**src/rtl/tc_b_tile_loader.sv**
```systemverilog
// B-operand tile packer: collects STEP row beats into NUM_TILE-element tiles held in
// a two-bank ping-pong buffer and presents finished tiles row-major downstream.
module tc_b_tile_loader #(
    parameter int NUM_TILE = 16,
    parameter int STEP     = 4,
    parameter int DW_DATA  = 16
) (
    input  logic                        clk,
    input  logic                        reset,
    input  logic                        in_valid,
    output logic                        in_ready,
    input  logic [STEP*DW_DATA-1:0]     in_row,
    input  logic                        in_last,
    output logic                        out_valid,
    input  logic                        out_ready,
    output logic [NUM_TILE*DW_DATA-1:0] out_b,
    output logic [15:0]                 tile_cnt
);
    localparam int ROW_W = (STEP > 1) ? $clog2(STEP) : 1;
    localparam int RW    = STEP * DW_DATA;

    logic [1:0][STEP-1:0][RW-1:0] bank;
    logic                         wr_bank;
    logic                         rd_bank;
    logic [ROW_W-1:0]             row_cnt;
    logic [1:0]                   occ;
    logic                         accept;
    logic                         complete;
    logic                         pop;

    assign in_ready  = (occ != 2'd2);
    assign out_valid = (occ != 2'd0);
    assign out_b     = bank[rd_bank];
    assign accept    = in_valid && in_ready;
    assign complete  = accept && ((row_cnt == ROW_W'(STEP - 1)) || in_last);
    assign pop       = out_valid && out_ready;

    // Row 0 also wipes the rest of its bank so a short tile reads back zero-padded.
    always_ff @(posedge clk) begin
        if (reset) begin
            bank <= '0;
        end else if (accept) begin
            for (int r = 0; r < STEP; r++) begin
                if (ROW_W'(r) == row_cnt)
                    bank[wr_bank][r] <= in_row;
                else if (row_cnt == '0)
                    bank[wr_bank][r] <= '0;
            end
        end
    end

    always_ff @(posedge clk) begin
        if (reset) begin
            wr_bank  <= 1'b0;
            rd_bank  <= 1'b0;
            row_cnt  <= '0;
            occ      <= 2'd0;
            tile_cnt <= 16'd0;
        end else begin
            if (complete) begin
                row_cnt <= '0;
                wr_bank <= ~wr_bank;
            end else if (accept) begin
                row_cnt <= row_cnt + 1'b1;
            end
            if (pop) begin
                rd_bank  <= ~rd_bank;
                tile_cnt <= tile_cnt + 16'd1;
            end
            // Simultaneous complete and pop leaves occupancy unchanged.
            case ({complete, pop})
                2'b10:   occ <= occ + 2'd1;
                2'b01:   occ <= occ - 2'd1;
                default: occ <= occ;
            endcase
        end
    end
endmodule

```
**config.mk**
```make
export PLATFORM = ihp-sg13g2
export DESIGN_NAME = tc_b_tile_loader
export DESIGN_NICKNAME = d
export VERILOG_FILES = /design/src/rtl/tc_b_tile_loader.sv
export SDC_FILE = /design/constraint.sdc
export NUM_CORES = 1
export LEC_CHECK = 0
export BUFFER_PORTS_ARGS = -buffer_cell sg13g2_buf_2
export CELL_PAD_IN_SITES_DETAIL_PLACEMENT = 2
export CELL_PAD_IN_SITES_GLOBAL_PLACEMENT = 2
export CORE_MARGIN = 35
export CORE_UTILIZATION = 25
export CTS_BUF_LIST = sg13g2_buf_16
export DETAILED_ROUTE_END_ITERATION = 10
export GPL_TIMING_DRIVEN = 0
export PLACE_DENSITY = 0.62
export SYNTH_ARGS = -nofsm -noshare
export SYNTH_HDL_FRONTEND = slang
export SYNTH_SLANG_ARGS = --single-unit
```
**constraint.sdc**
```tcl
create_clock -name clk -period 1.1 [get_ports clk]
set_input_delay 0.055 -clock clk [delete_from_list [all_inputs] [get_ports clk]]
set_output_delay 0.055 -clock clk [all_outputs]
set_load 0.02 [all_outputs]
```
==> metrics.txt, run 1 <==
Yosys top cell by area=dfrbpq_1; Worst IR Drop VDD=19.3 mV; die outline width=511 um; library cells used by synthesis=35; HPWL after detailed placement=139000 um; Initial Utilization=25.4%; grt Metal2 use=20.9%; status=complete, but fails checks; DP Area=between 50000 and 60000 um^2; Flop pwr share=between 40% and 50%; CP peak stage delay=roughly 0.2 ns; gr busiest metal=Metal2; wire length per cell=43.5 um; sequential share of the synthesized area=53.8%; crit end category=flop; total CTS buffers=84; critical path type=flop to flop; fin area=73300 um^2; Req. time, crit path=1.32 ns; post-synthesis compound-gate area fraction=11.3%; combinational share of power=15.1%; HP Class=primary input to flop; Metal4 usage=0.0538%; Layout area overhead=50.8%; NumNets Final=~4200; Mapped Cells=2776; area share of xor/xnor cells in the synthesized design=0.388%; Clk Latency, worst-skew pair=0.35 ns; Slew Viols, Final=0; # DRC=0; multi-input logic area=18400 um^2; top post-synthesis cells by count=nand2_1 (660), dfrbpq_1 (534), a21oi_1 (403), nand3_1 (262), mux2_1 (194); number of buffers added on ports=between 200 and 300; Top Ports=343; vias in the first global route=25767; slowest CP cell=nand4_1; pre-CTS setup slack=-1.43 ns; Metal3 GRT Util=between 10 and 15%; failing checks=fanout limit, setup timing; DR pass1 iterations=5; P_leak=7980 nW; period utilisation layout=137%; count leader, synth=nand2_1; NetSw=10.6 mW; global-route wire length before repair=244000 um; H-tree levels=4; die height=511 um; simple-gate share of the synthesized area=17.2%; core area=192000 um^2; total track usage=~8.7%; Max Cap Viol=0; Slew @ Worst Pin=around 0.48 ns; crit path time final=1.51 ns; combined buffer and inverter count along the critical path=9; crit-path max FO=8; Final Hold Viols=0; Synth warnings=1; fillers=12450; f_max=between 600 and 700 MHz; Well Taps=0; register area=26200 um^2; Int Power=44.1 mW; antenna viol nets, final=0; Rows=roughly 120; clk slew on worst S/H paths=around 0.03 ns; Final setup viols=788; max-fanout violation count=4; post-synth top area share=53.8%; synthesized flop and latch total=534; Net Sw Frac=19.4%; CTS tree=done; DR iter-0 viols=908; CTS root buffer=buf_16; Die Area=261000 um^2; clock network fraction of design power=35.8%; post-route setup TNS=-222.11 ns; main combinational cell family by area after synthesis=simple AND/OR/NAND/NOR gates; Slew headroom=81.0%; initial antenna violation count=3; Final Wtd Congestion=0.520; via/cell ratio=5.56; crit-path cells=nor2b_2 > buf_8 > inv_8 > buf_16 > buf_16 > nand4_1 > buf_8 > buf_16 > buf_4 > buf_8 > buf_4 > a22oi_1 > nor2_1; largest net degree at the start of global routing=17; synth top area cells=dfrbpq_1 (54%), nand2_1 (9.9%), a21oi_1 (7.5%); post-synthesis mux area share=7.24%; share of layout cells above drive strength 1=26.4%; Synth Flop Type=dfrbpq_1; Final Skew=approximately 0.0095 ns; CTS sink count=534; DR vias=23037; worst hold slack=between 0.07 and 0.08 ns; CP Data Arrival Time=1.73 ns; DRT Wirelength=approximately 180000 um; cell family with most CP delay=buffers and inverters; GRT Residual Overflow=0; Netlist Area Pre-Place=about 50000 um^2; Power Density=approximately 750 nW/um^2; RSZ-0062 raised after global routing=yes; Mean Syn Cell Area=between 15 and 20 um^2; setup slack after layout=-0.409 ns; Max Root-Sink Buffers=3; Critical Path Source Type=flop
-- worst min-delay path: cells and delay by family --
kind / cells / cell delay [ns]
buf+inv: 1 / 0.20
simple gates: 1 / 0.08
compound gates: 1 / 0.04
-- layer usage --
metal   wire (um)  share of wire, %
Metal2      97100                54
Metal3      81600                45
Metal4       1420              0.79
Metal5          0                 0
-- registers in the layout, summed over array words and instances, names as in the netlist --
register / flops
wr_bank: 1
tile_cnt: 16
bank: 512
row_cnt: 2
occ: 2
rd_bank: 1
-- timing repair --
item,4_1_cts,5_1_grt
hold endpoints to repair,416,0
gates resized for setup,887,253
pin swaps,149,65
endpoints found under the setup margin,790,790
cloned,0,0
hold buffers,66,0
setup buffers,131,50
-- kinds of logic after synthesis --
kind of cell,count (synthesis)
compound gates,595
xor+xnor,13
buf+inv,392
flops,534
mux,194
other cells,1
simple gates,1047
-- metrics by stage --
stage	utilization [%]	instances	total power [mW]
floorplan	-	3309	29.9
global placement	28.7	3585	31.6
detailed placement	29.6	3821	32.1
CTS	37.2	4103	54.6
global route	38.3	4138	56.3
finish	38.3	4142	54.8
-- power by group through the flow --
stage          clock network (mW)  logic (mW)  registers (mW)
2_1_floorplan                   0        2.86            27.0
3_3_place_gp                    0        4.55            27.1
3_5_place_dp                    0        5.06            27.1
4_1_cts                      19.8        7.93            26.9
5_1_grt                      20.6        8.83            26.9
6_report                     19.6        8.28            26.9
-- final timing paths --
kind | from | endpoint | slack [ns] | cells after the start
max reg2reg | occ[1]$_SDFFE_PP0P_ | bank[506]$_SDFFE_PP0P_ | -0.41 | 13
min | in_row[63] | bank[255]$_SDFFE_PP0P_ | 0.07 | 3
min reg2reg | bank[74]$_SDFFE_PP0P_ | bank[74]$_SDFFE_PP0P_ | 0.29 | 2
max | occ[1]$_SDFFE_PP0P_ | bank[506]$_SDFFE_PP0P_ | -0.41 | 13
-- layout make-up --
type,count,area share [%]
buffer,291,7.46
clock inverter,1,0.00990
antenna,4,0.0297
sequential,534,35.7
inverter,76,0.596
tie,534,5.29
timing repair buffer,756,19.9
clock buffer,97,6.00
multi-input combinational,1849,25.0
-- cell usage in the layout, fill, tap and decap left out, types with 2 or more instances in the layout --
cell and instances:
a21oi_1 364, a21oi_2 42, a22oi_1 52, antennanp 4
buf_1 239, buf_16 284, buf_2 243, buf_4 90
buf_8 222, dfrbpq_1 526, dfrbpq_2 8, dlygate4sd3_1 66
inv_1 73, inv_4 2, mux2_1 114, mux2_2 80
nand2_1 553, nand2_2 107, nand2b_2 2, nand3_1 262
nand4_1 18, nor2_1 69, nor2b_1 4, nor3_1 4
nor3_2 3, nor4_1 3, nor4_2 7, o21ai_1 136
or2_1 2, or3_1 6, or4_1 3, tiehi 534
xnor2_1 10, xor2_1 3
(Power assumes the default switching activity.)
==> inputs of run 2 (changes only) <==
Settings changed: CORE_UTILIZATION 25 to 36, MAX_ROUTING_LAYER set to Metal4, PLACE_DENSITY 0.62 to 0.84.
==> run 2 against run 1 <==
  * The flow still finishes with violations (fanout limit, setup timing)
  * Global-route usage rose by 8.6 points
  * Fmax shrank 7.3%
  * Clock skew is 0.019 ns higher
  * Non-clock buffer count up 16
  * Power rose by 0.88%
  * Flip-flop and latch count did not move
  * Largest power group unchanged
==> metrics.txt, run 2 (synthesis gave the netlist of run 1 again) <==
status=complete, but fails checks; failing checks=fanout limit, setup timing; DR iter-0 viols=1759; number of flip-flops in the largest register=between 500 and 600; die height=about 440 um; f_max=614 MHz; global-route wire length before repair=around 260000 um; combined buffer and inverter count along the critical path=8; Initial Utilization=36.5%; Final Skew=0.0285 ns; CTS tree=done; crit path time final=1.63 ns; total CTS buffers=between 80 and 90; NumNets Final=4211; fin area=73500 um^2; Final Hold Viols=0; vias in the first global route=26976; critical path type=flop to flop; HPWL after detailed placement=130000 um; Worst IR Drop VDD=23.9 mV; crit end category=flop; via/cell ratio=6.44; period utilisation layout=148%; Slew @ Worst Pin=0.420 ns; Final setup viols=788; Critical Path Source Type=flop; die outline width=around 440 um; HP Class=primary input to flop; Rows=between 90 and 100; Well Taps=0; commonest non-fill, non-tap cells in the layout=tiehi (534), dfrbpq_1 (526), nand2_1 (441); RSZ-0062 raised after global routing=yes; antenna viol nets, final=0; DR vias=26758; Req. time, crit path=1.29 ns; number of buffers added on ports=276; slowest CP cell=dfrbpq_2; # DRC=0; total track usage=17.4%; Die Area=191000 um^2; cell family with most CP delay=buffers and inverters; Finished Layout Cells=4154; Final Wtd Congestion=0.657; # diodes=0; share of layout cells above drive strength 1=29.8%; largest net degree at the start of global routing=17; post-layout util=approximately 55%; largest registers=bank (512), tile_cnt (16); Layout area overhead=51.2%; Slew headroom=83.3%; fillers=7575; crit-path cells=nor2b_2 > buf_8 > buf_16 > buf_1 > nor4_2 > buf_8 > buf_16 > buf_16 > buf_16 > buf_16 > nand3_1 > a21oi_1; CTS root buffer=buf_16; clk slew on worst S/H paths=0.03 ns; initial antenna violation count=0; Max Root-Sink Buffers=3; CP Data Arrival Time=around 1.8 ns; Slew Viols, Final=0; P_leak=approximately 4400 nW; Max Cap Viol=0; Power Density=around 750 nW/um^2; wire length per cell=50.3 um; Clk Latency, worst-skew pair=0.36 ns; CP most frequent cell=buf_16; CTS sink count=534; CP peak stage delay=~0.19 ns; crit-path max FO=8; max-fanout violation count=1; DRT Wirelength=around 210000 um; H-tree levels=4; commonest non-fill, non-tap cell in the layout=tiehi; setup slack after layout=-0.528 ns; DR pass1 iterations=5; Biggest register=bank; DP Area=approximately 57000 um^2; core area=133000 um^2; Top Ports=343; GRT Residual Overflow=0; DP Cell Count=3821
run 2: per-layer routing:
metal / wire [um] / part of all wire, % / up-vias / global-route usage (%)
Metal3: 84300 / 40 / 1046 / 18.7
Metal2: 112000 / 54 / 13697 / 32.3
Metal5: 0 / 0 / - / -
Metal4: 12300 / 5.9 / 0 / 0.825
Metal1: - / - / 12015 / -
run 2: what timing repair did:
item	CTS	global route
gates resized for setup	845	379
pin swaps	183	119
setup buffers	118	85
hold endpoints to repair	316	5
endpoints found under the setup margin	790	789
hold buffers	54	3
gates cloned	0	0
run 2: worst paths after layout:
kind	startpoint	end	slack, ns	cells after the start
setup reg to reg	occ[1]$_SDFFE_PP0P_	bank[68]$_SDFFE_PP0P_	-0.53	12
hold / removal	in_row[18]	bank[210]$_SDFFE_PP0P_	0.07	3
hold reg to reg	bank[302]$_SDFFE_PP0P_	bank[302]$_SDFFE_PP0P_	0.29	2
setup / recovery	occ[1]$_SDFFE_PP0P_	bank[68]$_SDFFE_PP0P_	-0.53	12
run 2: final cells by class:
type / instances / area [um^2] / share of cell area, %
clock buffers: 97 / 4400 / 5.99
plain buffers: 296 / 5760 / 7.83
tie cells: 534 / 3880 / 5.27
repair buffers: 767 / 13800 / 18.7
clock inverters: 1 / 7.26 / 0.00987
flip-flops and latches: 534 / 26200 / 35.6
inverters: 76 / 430 / 0.585
multi-input cells: 1849 / 19100 / 26.0
run 2: worst register-to-register path, delay by kind of cell (launching register included):
kind,cells,stage delay [ns]
compound gates,1,0.13
buf+inv,8,0.73
flops,1,0.19
simple gates,3,0.42
run 2: power breakdown:
group          internal [mW]  total, mW  switching (mW)
Clock                   12.8       19.9            7.08
Combinational           4.37       8.45            4.08
Sequential              26.8       26.9           0.154
run 2: through the flow:
| step | hold slack (ns) | setup WS [ns] | power, mW | setup TNS (ns) |
|---|---|---|---|---|
| final | 0.0671 | -0.528 | 55.2 | -255.55 |
| after global routing | -0.0126 | -0.687 | 56.2 | -334.07 |
| after CTS | 0.00112 | -0.462 | 53.4 | -221.62 |
| after detailed placement | 0.288 | -1.29 | 32.0 | -633.30 |
| after global placement | 0.280 | -0.600 | 31.4 | -124.43 |
| after floorplan | 0.183 | 0.0119 | 29.9 | 0 |
==> inputs of run 3 (changes only) <==
Settings changed: CORE_UTILIZATION 36 to 35, PLACE_DENSITY 0.84 to 0.82.
==> run 3 against run 2 <==
  * The run still ends with fanout limit, setup timing unresolved
  * Setup slack improved by 0.075 ns
  * Critical path depth unchanged
  * Global-route usage shrank 1.9 points
  * Critical endpoint is now bank[391]$_SDFFE_PP0P_
  * Largest cell class unchanged
  * Highest routed layer unchanged
==> metrics.txt, run 3 (synthesis gave the netlist of run 1 again) <==
CTS root buffer=buf_16; HP Class=primary input to flop; Max Cap Viol=0; status=complete, but fails checks; largest net degree at the start of global routing=17; clk slew on worst S/H paths=0.03 ns; Layout area overhead=52.7%; period utilisation layout=141%; cell family with most CP delay=buffers and inverters; Metal3 GRT Util=17.2%; number of buffers added on ports=276; CTS tree=done; DRT Wirelength=197000 um; number of flip-flops in the largest register=512; Final Skew=0.0171 ns; Clk Latency, worst-skew pair=0.36 ns; H-tree levels=4; Rows=97; wire length per cell=roughly 48 um; P_leak=~4600 nW; fillers=7775; Worst IR Drop VDD=~26 mV; crit path time final=between 1.5 and 2 ns; Slew Viols, Final=0; DR WL Metal4=about 8400 um; Metal4 usage=0.280%; Top Ports=343; global-route wire length before repair=approximately 240000 um; total CTS buffers=84; hold path depth=3; grt Metal2 use=28.6%; Final setup viols=789; DR vias=between 20000 and 30000; R2R depth=12; die outline width=443 um; largest registers=bank (512), tile_cnt (16); NumNets Final=4191; RSZ-0062 raised after global routing=yes; Routed Metal2 length=about 110000 um; setup slack after layout=-0.452 ns; critical path type=flop to flop; combined buffer and inverter count along the critical path=8; initial antenna violation count=2; Metal3 WL=79400 um; crit-path cells=buf_8 > nor2b_2 > buf_8 > buf_16 > buf_1 > buf_8 > nor4_2 > buf_8 > buf_16 > buf_16 > nand3_1 > a21oi_2; core area=137000 um^2; Biggest register=bank; # DRC=0; Initial Utilization=35.6%; Final Hold Viols=0; CP peak stage delay=0.19 ns; antenna viol nets, final=0; DP Area=56700 um^2; commonest non-fill, non-tap cell in the layout=tiehi; Slew @ Worst Pin=0.432 ns; commonest non-fill, non-tap cells in the layout=tiehi (534), dfrbpq_1 (527), nand2_1 (429); vias in the first global route=around 26000; total track usage=~15%; Flop pwr share=48.7%; gr busiest metal=Metal2; Int Power=44.2 mW; combinational share of power=between 15 and 20%; max-fanout violation count=1; Die Area=196000 um^2; f_max=644 MHz; clock network fraction of design power=around 36%; NetSw=approximately 11 mW; crit-path max FO=8; via/cell ratio=6.32; crit end category=flop; CP Data Arrival Time=1.76 ns; DR iter-0 viols=between 1500 and 2000; Crit path depth=12; Power Density=~740 nW/um^2; Slew headroom=82.8%; Max Root-Sink Buffers=3; Net Sw Frac=20.1%; Well Taps=0; share of layout cells above drive strength 1=31.5%; slowest CP cell=dfrbpq_1; GRT Residual Overflow=0; # diodes=0; CP most frequent cell=buf_8; DR pass1 iterations=5; pre-CTS setup slack=-1.26 ns; post-layout util=54.3%; Final Wtd Congestion=between 0.6 and 0.7; CTS sink count=534; failing checks=fanout limit, setup timing; Critical Path Source Type=flop; fin area=74200 um^2; HPWL after detailed placement=128000 um; Req. time, crit path=1.31 ns; die height=443 um
## run 3: cell types whose count changed in the layout (fill, tap and decap cells not counted), moves of 2 or more
cell / change
nor2_1: +2
buf_4: +17
a21oi_1: -18
buf_1: -33
mux2_2: +24
a21oi_2: +18
buf_2: -43
buf_8: +39
nor2_2: -2
mux2_1: -24
nand2_2: +12
nand2_1: -12
## run 3: worst paths after layout
path / from / end / slack [ns]
max reg2reg: occ[0]$_SDFFE_PP0P_ / bank[391]$_SDFFE_PP0P_ / -0.45
min: in_row[57] / bank[57]$_SDFFE_PP0P_ / 0.07
min reg2reg: bank[148]$_SDFFE_PP0P_ / bank[148]$_SDFFE_PP0P_ / 0.29
max: occ[0]$_SDFFE_PP0P_ / bank[391]$_SDFFE_PP0P_ / -0.45
## run 3: per-stage QoR
step	setup TNS, ns	total power, mW	hold WS [ns]	cells
3_3_place_gp	-127.29	31.4	0.275	3585
2_1_floorplan	0	29.9	0.183	3309
3_5_place_dp	-643.45	31.9	0.284	3821
5_1_grt	-309.04	56.3	-0.00638	4134
6_report	-225.30	55.3	0.0661	4134
4_1_cts	-259.38	53.0	0.00206	4032
## run 3: what timing repair did
item	4_1_cts	5_1_grt
hold endpoints to repair	261	0
setup buffers	64	134
gates resized for setup	658	730
hold buffers	57	0
endpoints found under the setup margin	790	790
pin swaps	130	236
## run 3: power groups by stage
stage	logic, mW	registers (mW)	clock network (mW)
final	8.64	26.9	19.7
after global routing	9.02	26.9	20.4
after CTS	6.79	26.9	19.4
after detailed placement	4.87	27.1	0
after global placement	4.34	27.1	0
after floorplan	2.86	27.0	0
## run 3: worst reg2reg max path, stage by stage, from the launching register on
cell      delay, ns
dfrbpq_1       0.19
buf_8          0.08
nor2b_2        0.07
buf_8          0.11
buf_16         0.08
buf_1          0.09
buf_8          0.08
nor4_2         0.19
buf_8          0.14
buf_16         0.08
buf_16         0.07
nand3_1        0.13
a21oi_2        0.11
## run 3: per-layer routing
metal   vias up  part of all wire (%)
Metal5        -                     0
Metal1    11967                     -
Metal2    13272                    55
Metal3      895                    40
Metal4        0                   4.3
## run 3: cell type report
class	count	area, um^2	area share (%)
repair buffers	755	14700	19.9
inverters	76	437	0.589
clock inverters	1	7.26	0.00978
plain buffers	288	5310	7.15
tie cells	534	3880	5.22
multi-input cells	1849	19300	26.0
clock buffers	97	4400	5.93
flip-flops and latches	534	26200	35.3
